==> config.mk <==
export PLATFORM = asap7
export DESIGN_NAME = npc_fetch_flat
export DESIGN_NICKNAME = d
export VERILOG_FILES = /design/src/rtl/npc_fetch_if.sv /design/src/rtl/npc_fetch.sv /design/src/flat_wrapper.sv
export SDC_FILE = /design/constraint.sdc
export NUM_CORES = 1
export LEC_CHECK = 0
export BUFFER_PORTS_ARGS = -buffer_cell BUFx4_ASAP7_75t_R
export CAP_MARGIN = 15
export CORE_UTILIZATION = 45
export CORNER = TC
export DETAILED_ROUTE_END_ITERATION = 10
export PLACE_DENSITY = 0.78
export SLEW_MARGIN = 10
export SYNTH_ARGS = -nofsm -noshare
export SYNTH_HDL_FRONTEND = slang
export SYNTH_SLANG_ARGS = --single-unit
==> constraint.sdc <==
# times in ps, capacitances in fF
create_clock -name clk -period 625 [get_ports clk]
set_clock_uncertainty 20 [all_clocks]
set_input_delay 93.75 -clock clk [delete_from_list [all_inputs] [get_ports clk]]
set_output_delay 93.75 -clock clk [all_outputs]
set_load 0.5 [all_outputs]
==> src/rtl/npc_fetch_if.sv <==
// Instruction-memory read port between the fetch unit and the instruction store.
// The fetch side drives the request and address; memory answers with ack and data.
interface npc_fetch_if;
    logic        im_req;
    logic [31:0] im_addr;
    logic        im_ack;
    logic [31:0] im_rdata;

    modport master (
        output im_req,
        output im_addr,
        input  im_ack,
        input  im_rdata
    );

    modport slave (
        input  im_req,
        input  im_addr,
        output im_ack,
        output im_rdata
    );
endinterface

==> src/rtl/npc_fetch.sv <==
// Two-state fetch/execute sequencer: reads one instruction, holds it for execute,
// then retires it by loading the next PC selected by NPCOp and the ALU flags.
module npc_fetch #(
    parameter logic [31:0] RESET_PC = 32'h0000_3000
) (
    input  logic              clk,
    input  logic              rstn,
    input  logic [3:0]        NPCOp,
    input  logic [15:0]       imm16,
    input  logic [25:0]       imm26,
    input  logic [31:0]       rs_data,
    input  logic              alu_zero,
    input  logic              alu_neg,
    input  logic              hold,
    npc_fetch_if.master       imem,
    output logic [31:0]       instr,
    output logic              instr_valid,
    output logic [31:0]       PC,
    output logic [31:0]       PC4,
    output logic              addr_err,
    output logic [31:0]       icount
);

    localparam logic [3:0] NPC_PLUS4 = 4'd0;
    localparam logic [3:0] NPC_BEQ   = 4'd1;
    localparam logic [3:0] NPC_BNE   = 4'd2;
    localparam logic [3:0] NPC_BGTZ  = 4'd3;
    localparam logic [3:0] NPC_BLEZ  = 4'd4;
    localparam logic [3:0] NPC_BLTZ  = 4'd5;
    localparam logic [3:0] NPC_BGEZ  = 4'd6;
    localparam logic [3:0] NPC_JUMP  = 4'd7;
    localparam logic [3:0] NPC_JUMPR = 4'd8;

    typedef enum logic [0:0] {StFetch, StExec} state_e;

    state_e      state_q, state_d;
    logic [31:0] pc_q, pc_d;
    logic [31:0] instr_q, instr_d;
    logic [31:0] icount_q, icount_d;
    logic        addr_err_q, addr_err_d;

    logic [31:0] pc4;
    logic [31:0] br_off;
    logic [31:0] br_target;
    logic [31:0] jump_target;
    logic        br_taken;
    logic [31:0] target;

    assign pc4         = pc_q + 32'd4;
    assign br_off      = {{14{imm16[15]}}, imm16, 2'b00};
    assign br_target   = pc4 + br_off;
    assign jump_target = {pc4[31:28], imm26, 2'b00};

    // Branch condition from the flags the ALU produced for this instruction.
    always_comb begin
        br_taken = 1'b0;
        unique case (NPCOp)
            NPC_BEQ:  br_taken = alu_zero;
            NPC_BNE:  br_taken = !alu_zero;
            NPC_BGTZ: br_taken = !alu_zero && !alu_neg;
            NPC_BLEZ: br_taken = alu_zero || alu_neg;
            NPC_BLTZ: br_taken = alu_neg;
            NPC_BGEZ: br_taken = !alu_neg;
            default:  br_taken = 1'b0;
        endcase
    end

    // Unknown selector codes fall back to sequential flow.
    always_comb begin
        target = pc4;
        unique case (NPCOp)
            NPC_PLUS4: target = pc4;
            NPC_BEQ, NPC_BNE, NPC_BGTZ,
            NPC_BLEZ, NPC_BLTZ, NPC_BGEZ:
                       target = br_taken ? br_target : pc4;
            NPC_JUMP:  target = jump_target;
            NPC_JUMPR: target = rs_data;
            default:   target = pc4;
        endcase
    end

    always_comb begin
        state_d    = state_q;
        pc_d       = pc_q;
        instr_d    = instr_q;
        icount_d   = icount_q;
        addr_err_d = 1'b0;
        unique case (state_q)
            StFetch: begin
                if (imem.im_ack) begin
                    instr_d = imem.im_rdata;
                    state_d = StExec;
                end
            end
            StExec: begin
                if (!hold) begin
                    // Misaligned targets are forced onto a word boundary and flagged.
                    pc_d       = {target[31:2], 2'b00};
                    addr_err_d = |target[1:0];
                    icount_d   = icount_q + 32'd1;
                    state_d    = StFetch;
                end
            end
            default: state_d = StFetch;
        endcase
    end

    always_ff @(posedge clk or negedge rstn) begin
        if (!rstn) begin
            state_q    <= StFetch;
            pc_q       <= RESET_PC;
            instr_q    <= 32'd0;
            icount_q   <= 32'd0;
            addr_err_q <= 1'b0;
        end else begin
            state_q    <= state_d;
            pc_q       <= pc_d;
            instr_q    <= instr_d;
            icount_q   <= icount_d;
            addr_err_q <= addr_err_d;
        end
    end

    // Request is gated by reset so it drops the moment reset asserts.
    assign imem.im_req  = (state_q == StFetch) && rstn;
    assign imem.im_addr = pc_q;
    assign instr        = instr_q;
    assign instr_valid  = (state_q == StExec);
    assign PC           = pc_q;
    assign PC4          = pc4;
    assign addr_err     = addr_err_q;
    assign icount       = icount_q;

    exit_retires_one: assert property (@(posedge clk) disable iff (!rstn)
        (state_q == StExec && !hold) |=> (icount_q == $past(icount_q) + 32'd1));

    hold_freezes: assert property (@(posedge clk) disable iff (!rstn)
        (state_q == StExec && hold) |=>
        (state_q == StExec && $stable(pc_q) && $stable(instr_q) && $stable(icount_q)));

    exit_aligns_pc: assert property (@(posedge clk) disable iff (!rstn)
        (state_q == StExec && !hold) |=> (pc_q[1:0] == 2'b00));

    err_single_pulse: assert property (@(posedge clk) disable iff (!rstn)
        addr_err_q |=> !addr_err_q);

endmodule

==> src/flat_wrapper.sv <==
// flat-port wrapper written by rule: the top's interface ports become plain ports
module npc_fetch_flat 
#(
    parameter logic [31:0] RESET_PC = 32'h0000_3000
)
  (clk, rstn, NPCOp, imm16, imm26, rs_data, alu_zero, alu_neg, hold, instr, instr_valid, PC, PC4, addr_err, icount, imem_im_req, imem_im_addr, imem_im_ack, imem_im_rdata);
  npc_fetch_if imem_i ();
  input  logic clk;
  input  logic rstn;
  input  logic [3:0] NPCOp;
  input  logic [15:0] imm16;
  input  logic [25:0] imm26;
  input  logic [31:0] rs_data;
  input  logic alu_zero;
  input  logic alu_neg;
  input  logic hold;
  output logic [31:0] instr;
  output logic instr_valid;
  output logic [31:0] PC;
  output logic [31:0] PC4;
  output logic addr_err;
  output logic [31:0] icount;
  output wire logic [$bits(imem_i.im_req)-1:0] imem_im_req;
  output wire logic [$bits(imem_i.im_addr)-1:0] imem_im_addr;
  input wire logic [$bits(imem_i.im_ack)-1:0] imem_im_ack;
  input wire logic [$bits(imem_i.im_rdata)-1:0] imem_im_rdata;
  assign imem_im_req = imem_i.im_req;
  assign imem_im_addr = imem_i.im_addr;
  assign imem_i.im_ack = imem_im_ack;
  assign imem_i.im_rdata = imem_im_rdata;
  npc_fetch #(.RESET_PC(RESET_PC)) u_core (.clk(clk), .rstn(rstn), .NPCOp(NPCOp), .imm16(imm16), .imm26(imm26), .rs_data(rs_data), .alu_zero(alu_zero), .alu_neg(alu_neg), .hold(hold), .imem(imem_i), .instr(instr), .instr_valid(instr_valid), .PC(PC), .PC4(PC4), .addr_err(addr_err), .icount(icount));
endmodule
==> After elaboration in Yosys (flattened, before gate mapping) <==
Index checks and enable logic that the tools add are counted.
{ "op_classes": {"add_sub_neg": 3, "eq_ne": 8, "n_mux": 8, "n_bitwise": 2, "n_reduce_logical": 9} }
{ "op_table": {"columns": ["cell", "count"], "rows": [
  ["one-hot mux 32 bit (3 select lines)", 1],
  ["adder 32 x 1 -> 32 bit (second input constant)", 1],
  ["adder 32 x 3 -> 32 bit (second input constant)", 1],
  ["adder 32 bit", 1],
  ["two-way mux 32 bit", 1],
  ["equality test 4 x 3 -> 1 bit (second input constant)", 4],
  ["equality test 4 x 2 -> 1 bit (second input constant)", 2],
  ["one-hot mux 1 bit (6 select lines)", 1],
  ["OR reduction 6 bit", 1],
  ["equality test 4 x 1 -> 1 bit (second input constant)", 1],
  ["equality test 4 bit (second input constant)", 1],
  ["two-way mux 1 bit", 4],
  ["AND reduction 2 bit", 2],
  ["logical AND 1 bit", 2],
  ["logical NOT 1 bit", 2],
  ["NOT 1 bit", 2],
  ["one-hot mux 1 bit (2 select lines)", 1],
  ["OR reduction 2 bit", 1],
  ["logical OR 1 bit", 1]
]} }
{ "word_totals": {"regBits": 96, "in_bits": 116, "out_inout_bits": 163, "elab_cells": 35} }

==> Logic depth before layout (Yosys ltp) <==
Gate-level depths: netlist (run 1).
{ "logic_depth": {"depth_word": 8, "depth_mapped": 17, "depth_no_buf": 14} }

==> Worst setup path before layout (run 1) <==
Ideal clock, no wire load.
{ "synth_timing": {"path_kind": "input -> register", "start": "input port hold", "end": "register u_core.icount_q[31] (netlist: u_core.icount[31])", "setup_time_ps": 24.1, "arrival_time_ps": 587.2, "t_required_ps": 580.9, "setup_slack_ps": -6.3, "cell_stages": 12, "path_buffers": 1, "cell_sequence": "OR3x1 OR3x1 OR5x1 BUFx2 OR4x1 OR4x1 OR4x1 OR2x2 OR4x1 OR3x1 OR5x1 XNOR2x1"} }
{ "synth_between": {"elab_chain_cells": 2} }
{ "synth_lines": {"columns": ["element", "line_no", "rtl"], "rows": [
  ["start: declaration", "flat_wrapper.sv:16", "input logic hold;"],
  ["NOT 1 bit (no source line)", null, null],
  ["AND reduction 2 bit (no source line)", null, null],
  ["end signal: assignment", "npc_fetch.sv:119", "icount_q <= icount_d;"],
  ["end: declaration", "npc_fetch.sv:39", "logic [31:0] icount_q, icount_d;"]
]} }
Every way passes these cells.
A chain may end at the register's enable or synchronous reset.

==> Worst setup path after layout (run 1) <==
{ "layout_timing": {"start": "register u_core.pc_q[3] (netlist: u_core.PC[3])", "end": "output port PC4[27]"} }
{ "layout_between": {"elab_chain_cells": 1} }
{ "layout_lines": {"columns": ["element", "line_no", "rtl"], "rows": [
  ["start: declaration", "npc_fetch.sv:37", "logic [31:0] pc_q, pc_d;"],
  ["start signal: assignment", "npc_fetch.sv:117", "pc_q <= pc_d;"],
  ["adder 32 x 3 -> 32 bit", "npc_fetch.sv:49", "assign pc4 = pc_q + 32'd4;"],
  ["end: declaration", "flat_wrapper.sv:20", "output logic [31:0] PC4;"]
]} }
Every way passes these cells.

==> results of run 1 <==
==> layout by cell type, fill, tap and decap left out, drive strengths merged, types with 25 or more instances in the layout <==
cell	n
OAI21	25
AO221	48
OR4	35
NOR2	29
INV	144
AND2	50
AO21	90
NAND2	42
TIEHI	96
BUF	320
AND3	65
XNOR2	69
DFFASRHQN	96
OR3	46
OA21	47
==> power by group through the flow <==
stage | Sequential [mW] | Combinational, mW | Clock (mW)
floorplan | 0.270 | 0.647 | 0
global placement | 0.281 | 0.892 | 0
detailed placement | 0.281 | 0.899 | 0
CTS | 0.276 | 0.902 | 0.111
global route | 0.280 | 0.940 | 0.116
finish | 0.277 | 0.904 | 0.109
==> registers in the layout (all words and copies together) (netlist names) <==
signal              cells
u_core.PC              30
u_core.instr           32
u_core.icount          32
u_core.addr_err         1
u_core.instr_valid      1
==> area by class of cell <==
type	count	area, um^2	share of cell area, %
multi-input cells	733	83.88	50.16
tie cells	102	4.461	2.668
clock buffers	13	1.443	0.8631
clock inverters	3	0.2916	0.1744
repair buffers	307	30.92	18.49
inverters	141	6.167	3.688
well taps	126	3.674	2.197
flip-flops and latches	96	36.39	21.76
==> routing by layer <==
metal	vias up	global-route usage, %	routed length [um]
M6	0	0	0
M3	934	23.40	1754
M7	-	0	0
M4	144	3.993	495
M2	6270	27.81	1313
M1	4283	-	-
M5	0	2.758	135
==> through the flow <==
step	std cells	hold WS (ps)	cell area [um^2]	power, mW	utilization, %
4_1_cts	1520	1.568	167.2	1.289	57.05
3_5_place_dp	1504	47.62	165.4	1.180	56.46
2_1_floorplan	1175	44.57	138.4	0.9178	-
5_1_grt	1521	14.44	167.2	1.336	57.07
3_3_place_gp	1504	46.78	165.4	1.173	56.46
6_report	1521	18.16	167.2	1.290	57.07
==> critical path, delay by kind of cell (launching register included) <==
family          cells  cell delay, ps
simple gates        4             211
buf+inv             3             107
flops               1              67
compound gates      1              31
==> worst max path at each step <==
stage	to	cells past startpoint
floorplan	u_core.icount[31]$_DFFE_PN0P_	12
global placement	u_core.icount[31]$_DFFE_PN0P_	12
detailed placement	u_core.icount[31]$_DFFE_PN0P_	12
CTS	PC4[27]	8
global route	PC4[27]	8
finish	PC4[27]	8
==> cell families (layout without fill, tap and decap cells) <==
family | count (synthesis) | in the layout | share of synthesized area (%)
fa+ha+maj | 6 | 6 | 0.6962
compound gates | 316 | 316 | 29.07
xor+xnor | 74 | 74 | 8.865
buf+inv | 244 | 464 | 10.20
other cells | 2 | 102 | 0.06527
flops | 96 | 96 | 27.15
simple gates | 337 | 337 | 23.95
==> summary.md, run 1 <==
| Metric | Value |
|---|---|
| Setup Slack @ Placement | `approximately 12 ps` |
| Power Density | `7714 nW/um^2` |
| Top-count cell post-synth | `INVx1` |
| Post-synthesis cell count | `1075` |
| H-tree depth | `3` |
| Leak | `123.9 nW` |
| Gate power share | `a little over two thirds` |
| Via count | `11630` |
| Initial Util | `45.74%` |
| VDD IR max | `3.002 mV` |
| Worst-path fanout max | `9` |
| F_max | `about 1.7 GHz` |
| R2R Path End | `u_core.PC[24]$_DFFE_PN0P_` |
| CP Class | `flop to output pin` |
| Yosys warnings | `1` |
| Clk buf depth | `2` |
| 1st-iter DRT viols | `442` |
| Largest stage delay, worst path | `67 ps` |
| Area leader, netlist | `DFFASRHQNx1` |
| Largest net degree at the start of global routing | `87` |
| Synth top area share | `27.15%` |
| Hold/Removal Path Class | `primary input to asynchronous set/reset pin` |
| Die extent in x | `19.26 um` |
| Top cells by area, synth | `DFFASRHQNx1, XNOR2x2, AO21x1` |
| Period minus WS final | `605.3 ps` |
| Net load switching power | `~530 uW` |
| CP Launch Point | `u_core.PC[3]$_DFFE_PN0P_` |
| Worst Path Arrival | `492 ps` |
| Syn Area/Cell | `0.1247 um^2` |
| R2r setup slk | `25 ps` |
| Nets | `1508` |
| First drt pass iteration count | `4` |
| Vias per inst | `roughly 7.6` |
| Final setup vio count | `0` |
| Area added between synthesis and finish | `24.77%` |
| Sequential fraction of the synthesis area | `27.15%` |
| Vias in the first global route | `10380` |
| Post-route ant nets | `0` |
| Startpoint Class | `flop` |
| Die height | `19.26 um` |
| Synthesized area | `around 130 um^2` |
| Routed wire length per instance | `roughly 2.4 um` |
| Global-route wire length before repair | `5.574 mm` |
| Final Hold Vio Count | `0` |
| RSZ-0062 raised after global routing | `false` |
| Relative slew slack | `between 20% and 30%` |
| IO Port Bufs | `272` |
| Flops & latches, synth | `96` |
| Synth unique cells | `40` |
| Clock Sinks | `96` |
| Post-CTS resize count | `0` |
| Crit end category | `output pin` |
| Root Buffer | `BUFx4` |
| Setup ws final | `roughly 20 ps` |
| Slew @ Worst Pin | `roughly 250 ps` |
| Async set or reset register ratio after synthesis | `100.0%` |
| Placeable Area | `a little under 300 um^2` |
| Sequential fraction of design power | `between 20% and 30%` |
| Ratio of cells with drive above 1 in the final layout | `40.57%` |
| Crit-path most repeated cell | `OR4x1` |
| Clock-pin slew on the worst setup and hold paths | `33 ps` |
| Total of max-cap violations | `0` |
| R2R cell count | `12` |
| Critical path data required time | `511 ps` |
| Final Max Tran Viols | `0` |
| Total track usage | `11.85%` |
| Status | `finished, final reports clean` |
| Top FF cell, synth | `DFFASRHQNx1` |
| Clk network pwr share | `about 8.5%` |
| Switching Share | `41.42%` |
| Final Cycle Share | `between 90% and 100%` |
| Detailed-route DRC error count | `0` |
| Routability cong. | `0.5903` |
| CP max-delay cell | `DFFASRHQNx1` |
| FP Rows | `63` |
| Total Wirelength | `3.699 mm` |
| Skew-Pair Late Insertion Delay | `69 ps` |
| RR Startpoint | `u_core.PC[3]$_DFFE_PN0P_` |
| Top cells by count, synth | `INVx1, BUFx2, DFFASRHQNx1, AO21x1, XNOR2x2` |
| Post-CTS Hold Buffers | `0` |
| Fill count | `between 1500 and 2000` |
| IO Count | `279` |
| ANT cells | `0` |
| GRT Residual Overflow | `0` |
| Crit-path cells | `OR4x1 > BUFx6f > OR2x2 > OR4x1 > OR4x1 > AO21x1 > INVx1 > BUFx4` |
| Die ar. | `370.9 um^2` |
| Num CTS Buffers | `9` |
| Post-CTS setup buffer count | `0` |
| Setup TNS | `0 ps` |
| Pint | `~760 uW` |
| CTS tree | `done` |
| Post-DP HPWL | `between 2 and 3 mm` |
No activity file was read; power rests on OpenSTA's default activity.
==> run 2: changes to the inputs <==
- GPL_TIMING_DRIVEN: not set -> 0
==> run 2 against run 1 <==
Critical path depth rose by 8. Combinational power rose by 4.4%. Core utilization rose by 1.9 points.
==> summary.md, run 2 (synthesis gave the netlist of run 1 again) <==
| Metric | Value |
|---|---|
| Startpoint Class | `flop` |
| Post-DP HPWL | `between 3 and 4 mm` |
| Status | `finished, final reports clean` |
| M2 wire length | `around 1.4 mm` |
| Finished Cell Area | `around 170 um^2` |
| Skew-Pair Late Insertion Delay | `69 ps` |
| Nets | `1580` |
| Global-route wire length before repair | `5.707 mm` |
| Period minus WS final | `614.2 ps` |
| Most frequent cells in the layout | `BUFx4, INVx1, BUFx2` |
| IO Port Bufs | `between 200 and 300` |
| FP Rows | `63` |
| Setup TNS | `0 ps` |
| Clk buf depth | `2` |
| Vias per inst | `about 7.6` |
| Total Wirelength | `3.863 mm` |
| CP Class | `flop to flop` |
| Die ar. | `around 370 um^2` |
| F_max | `1.628 GHz` |
| Setup Slack @ Placement | `-49.59 ps` |
| Most common cell after layout, fill and taps aside | `BUFx4` |
| CTS tree | `done` |
| Total of max-cap violations | `0` |
| Placed instance area | `169.3 um^2` |
| Worst-path fanout max | `10` |
| Final Cycle Share | `98.27%` |
| RR Startpoint | `u_core.PC[7]$_DFFE_PN0P_` |
| Num CTS Buffers | `9` |
| Power Density | `just under 8000 nW/um^2` |
| M3 WL | `1.805 mm` |
| Area added between synthesis and finish | `28.88%` |
| Ratio of cells with drive above 1 in the final layout | `43.56%` |
| Vias in the first global route | `10620` |
| Setup ws final | `~11 ps` |
| Leak | `between 100 and 150 nW` |
| R2R Path End | `u_core.PC[24]$_DFFE_PN0P_` |
| Final core occ | `58.95%` |
| IO Count | `279` |
| Routed wire length per instance | `approximately 2.4 um` |
| Via count | `between 10000 and 15000` |
| Slew @ Worst Pin | `87.99 ps` |
| Detailed-route DRC error count | `0` |
| Placeable Area | `between 200 and 300 um^2` |
| 1st-iter DRT viols | `a little under 400` |
| ANT cells | `0` |
| Final setup vio count | `0` |
| Critical path data required time | `655 ps` |
| Clock-pin slew on the worst setup and hold paths | `31 ps` |
| Relative slew slack | `72.50%` |
| Worst Path Arrival | `roughly 640 ps` |
| Hold/Removal Path Class | `primary input to asynchronous set/reset pin` |
| R2R cell count | `16` |
| Total track usage | `roughly an eighth` |
| Crit end category | `flop` |
| VDD IR max | `2.937 mV` |
| Die extent in x | `~19 um` |
| R2r setup slk | `11 ps` |
| H-tree depth | `3` |
| Initial Util | `45.74%` |
| Die height | `around 19 um` |
| Final Max Tran Viols | `0` |
| Post-route ant nets | `0` |
| Root Buffer | `BUFx4` |
| Largest net degree at the start of global routing | `98` |
| Final Hold Vio Count | `0` |
| M4 WL | `536 um` |
| Routability cong. | `0.6187` |
| GRT Residual Overflow | `0` |
| First drt pass iteration count | `4` |
| Clock Sinks | `96` |
| RSZ-0062 raised after global routing | `false` |
## run 2: changes by cell type in the layout (fill, tap and decap cells not counted)
cell    delta
INVx6      +1
BUFx6f     -2
INVx3      -1
INVx4      +1
BUFx2     +99
BUFx3     -24
BUFx4      -5
OR3x2      +1
BUFx8      +1
OR3x1      -1
BUFx24     +2
## run 2: final cells by class
cell class | instances | area (um^2)
buffer | 103 | 7.538
timing repair buffer | 276 | 28.72
clock buffer | 12 | 1.473
tie | 102 | 4.461
sequential | 96 | 36.39
fill | 1589 | 120.3
multi-input combinational | 733 | 83.89
tap | 126 | 3.674
inverter | 141 | 6.167
clock inverter | 4 | 0.4228
## run 2: stage by stage
step	power, mW	hold WS [ps]	instances
global placement	1.200	45.87	1568
detailed placement	1.207	46.14	1568
global route	1.380	6.560	1593
CTS	1.325	30.40	1585
finish	1.331	12.38	1593
floorplan	0.9178	44.57	1175
## run 2: worst max path at each step
stage | from | depth (start not counted) | slack [ps] | endpoint
floorplan | hold | 12 | 2 | u_core.icount[31]$_DFFE_PN0P_
global placement | hold | 13 | -45 | u_core.icount[31]$_DFFE_PN0P_
detailed placement | hold | 13 | -50 | u_core.icount[31]$_DFFE_PN0P_
CTS | u_core.PC[7]$_DFFE_PN0P_ | 15 | 3 | u_core.PC[24]$_DFFE_PN0P_
global route | u_core.instr_valid$_DFF_PN0_ | 12 | 1 | u_core.icount[30]$_DFFE_PN0P_
finish | u_core.PC[7]$_DFFE_PN0P_ | 16 | 11 | u_core.PC[24]$_DFFE_PN0P_
## run 2: report_power, final
| group | internal [mW] | switching [mW] |
|---|---|---|
| clock | 0.0476 | 0.0678 |
| combinational | 0.506 | 0.438 |
| sequential | 0.230 | 0.0422 |
## run 2: what timing repair did
| action | CTS | global route |
|---|---|---|
| hold buffers | 0 | 1 |
| hold endpoints to repair | 0 | 2 |
| setup endpoints to repair | 2 | 7 |
| pin swaps | 0 | 1 |
| setup buffers | 1 | 5 |
| resized for setup | 0 | 2 |
## run 2: critical path: stages, from the launching register on
cell and delay [ps]:
DFFASRHQNx1 60, BUFx2 35, OR4x1 40, BUFx2 34, NOR2x1 23, BUFx2 40
BUFx3 42, AO31x2 34, NAND2x1 19, INVx1 33, AND3x1 37, NOR2x1 16
OR2x2 27, OR5x1 50, OA211x2 40, AO21x1 25, AOI21x1 13
## run 2: routing by layer
layer | vias to the layer above | GRT usage (%) | part of all wire [%]
M1 | 4428 | - | -
M2 | 6523 | 28.59 | 35
M3 | 985 | 24.03 | 47
M4 | 178 | 3.876 | 14
M5 | 0 | 3.271 | 4.3
M6 | 0 | 0 | 0
M7 | - | 0 | 0
==> run 3: changes to the inputs <==
- MAX_ROUTING_LAYER: not set -> M5
- SKIP_CTS_REPAIR_TIMING: not set -> 1
==> run 3 against run 2 <==
Total power about the same. Maximum frequency up 0.15%. Highest routed layer unchanged. Non-clock buffer count up 1. Core utilization about the same. Clock-buffer cell count unchanged. Final area about the same. Clock power about the same. Final cell count about the same.
==> summary.md, run 3 (synthesis gave the netlist of run 1 again) <==
| Metric | Value |
|---|---|
| Status | `finished, final reports clean` |
| Final Hold Vio Count | `0` |
| GRT Residual Overflow | `0` |
| Num CTS Buffers | `9` |
| Final core occ | `58.98%` |
| Most common cell after layout, fill and taps aside | `BUFx4` |
| Detailed-route DRC error count | `0` |
| CTS tree | `done` |
| Total track usage | `15.95%` |
| Worst-path fanout max | `6` |
| Setup Slack @ Placement | `-49.66 ps` |
| Global-route wire length before repair | `roughly 5.7 mm` |
| F_max | `between 1.5 and 2 GHz` |
| Hold/Removal Path Class | `primary input to asynchronous set/reset pin` |
| H-tree depth | `3` |
| Power Density | `7705 nW/um^2` |
| Final setup vio count | `0` |
| Dpl cells | `1568` |
| CP Class | `flop to flop` |
| Ratio of cells with drive above 1 in the final layout | `43.60%` |
| Clock-pin slew on the worst setup and hold paths | `30 ps` |
| Crit end category | `flop` |
| RR Startpoint | `u_core.icount[0]$_DFFE_PN0P_` |
| R2R Path End | `u_core.icount[30]$_DFFE_PN0P_` |
| R2R cell count | `12` |
| First drt pass iteration count | `5` |
| VDD IR max | `between 2 and 3 mV` |
| ANT cells | `0` |
| Vias in the first global route | `10640` |
| Placed instance area | `169.3 um^2` |
| FP Rows | `63` |
| Nets | `1581` |
| Total of max-cap violations | `0` |
| Leak | `130.1 nW` |
| Die ar. | `370.9 um^2` |
| Vias per inst | `~7.6` |
| Final Max Tran Viols | `0` |
| Total Wirelength | `3.868 mm` |
| Final Cycle Share | `98.12%` |
| IO Count | `279` |
| Post-DP HPWL | `3.086 mm` |
| Root Buffer | `BUFx4` |
| Busiest grt layer | `M2` |
| Setup ws final | `11.75 ps` |
| Worst Path Arrival | `645 ps` |
| Post-route ant nets | `0` |
| Die height | `19.26 um` |
| M2 usage | `29.04%` |
| Post-route insts no fill | `1594` |
| Clock Sinks | `96` |
| Initial Util | `between 40 and 50%` |
| Startpoint Class | `flop` |
| Most frequent cells in the layout | `BUFx4, INVx1, BUFx2` |
| 1st-iter DRT viols | `390` |
| Routability cong. | `0.6908` |
| Slew @ Worst Pin | `about 93 ps` |
| Skew-Pair Late Insertion Delay | `69 ps` |
| Finished Cell Area | `172.8 um^2` |
| CP Launch Point | `u_core.icount[0]$_DFFE_PN0P_` |
| Largest net degree at the start of global routing | `98` |
| Routed wire length per instance | `roughly 2.4 um` |
| Area added between synthesis and finish | `28.95%` |
| Via count | `about 12000` |
| Die extent in x | `19.26 um` |
| Period minus WS final | `613.2 ps` |
| R2r setup slk | `roughly 12 ps` |
| Placeable Area | `293.0 um^2` |
| Routing usage on M4 | `3.491%` |
| Clk buf depth | `2` |
| Relative slew slack | `71.06%` |
| M3 GRT Util | `23.82%` |
| IO Port Bufs | `~270` |
| Critical path data required time | `657 ps` |
## run 3: cell types whose count changed in the layout (fill, tap and decap cells not counted), sizes merged
cell,before,now
BUF,391,392
## run 3: per-layer routing
layer | wire length [um] | vias up
M6 | 0 | 0
M2 | 1364 | 6536
M5 | 177 | 0
M1 | - | 4430
M4 | 533 | 162
M7 | 0 | -
M3 | 1793 | 999
## run 3: how the worst max path moves through the flow
stage                                               end  slack [ps]  cells past startpoint
final                     u_core.icount[30]$_DFFE_PN0P_          12                     12
after global routing      u_core.icount[30]$_DFFE_PN0P_        -0.4                     12
after CTS                 u_core.icount[30]$_DFFE_PN0P_          -2                     12
after detailed placement  u_core.icount[31]$_DFFE_PN0P_         -50                     13
after global placement    u_core.icount[31]$_DFFE_PN0P_         -45                     13
after floorplan           u_core.icount[31]$_DFFE_PN0P_           2                     12
## run 3: through the flow
stage | hold WS, ps | power, mW | setup TNS, ps
after global routing | 6.567 | 1.380 | -0.3739
after global placement | 45.87 | 1.200 | -147.7
after floorplan | 44.57 | 0.9178 | 0
after CTS | 30.37 | 1.323 | -2.243
after detailed placement | 46.15 | 1.207 | -172.0
final | 12.53 | 1.332 | 0
## run 3: power breakdown
group / switching [mW] / internal, mW / leakage, nW
Combinational: 0.438 / 0.506 / 110
Clock: 0.0679 / 0.0476 / 2.40
Sequential: 0.0425 / 0.230 / 17.2
Total: 0.548 / 0.783 / 130
## run 3: critical path, cell delays in order, from the launching register on
cell,delay (ps)
DFFASRHQNx1,70
OR3x1,42
OR3x1,39
OR5x1,49
BUFx3,26
OR4x1,49
OR4x1,51
OR4x1,48
OR2x2,33
OR4x1,49
OR3x2,47
OR4x1,42
XNOR2x2,29
## run 3: area by class of cell
class	instances	area, um^2
Tap cell	126	3.674
Multi-Input combinational cell	733	83.89
Sequential cell	96	36.39
Timing Repair Buffer	277	28.81
Tie cell	102	4.461
Buffer	103	7.538
Clock buffer	12	1.473
Inverter	141	6.167
Clock inverter	4	0.4228
Fill cell	1589	120.2
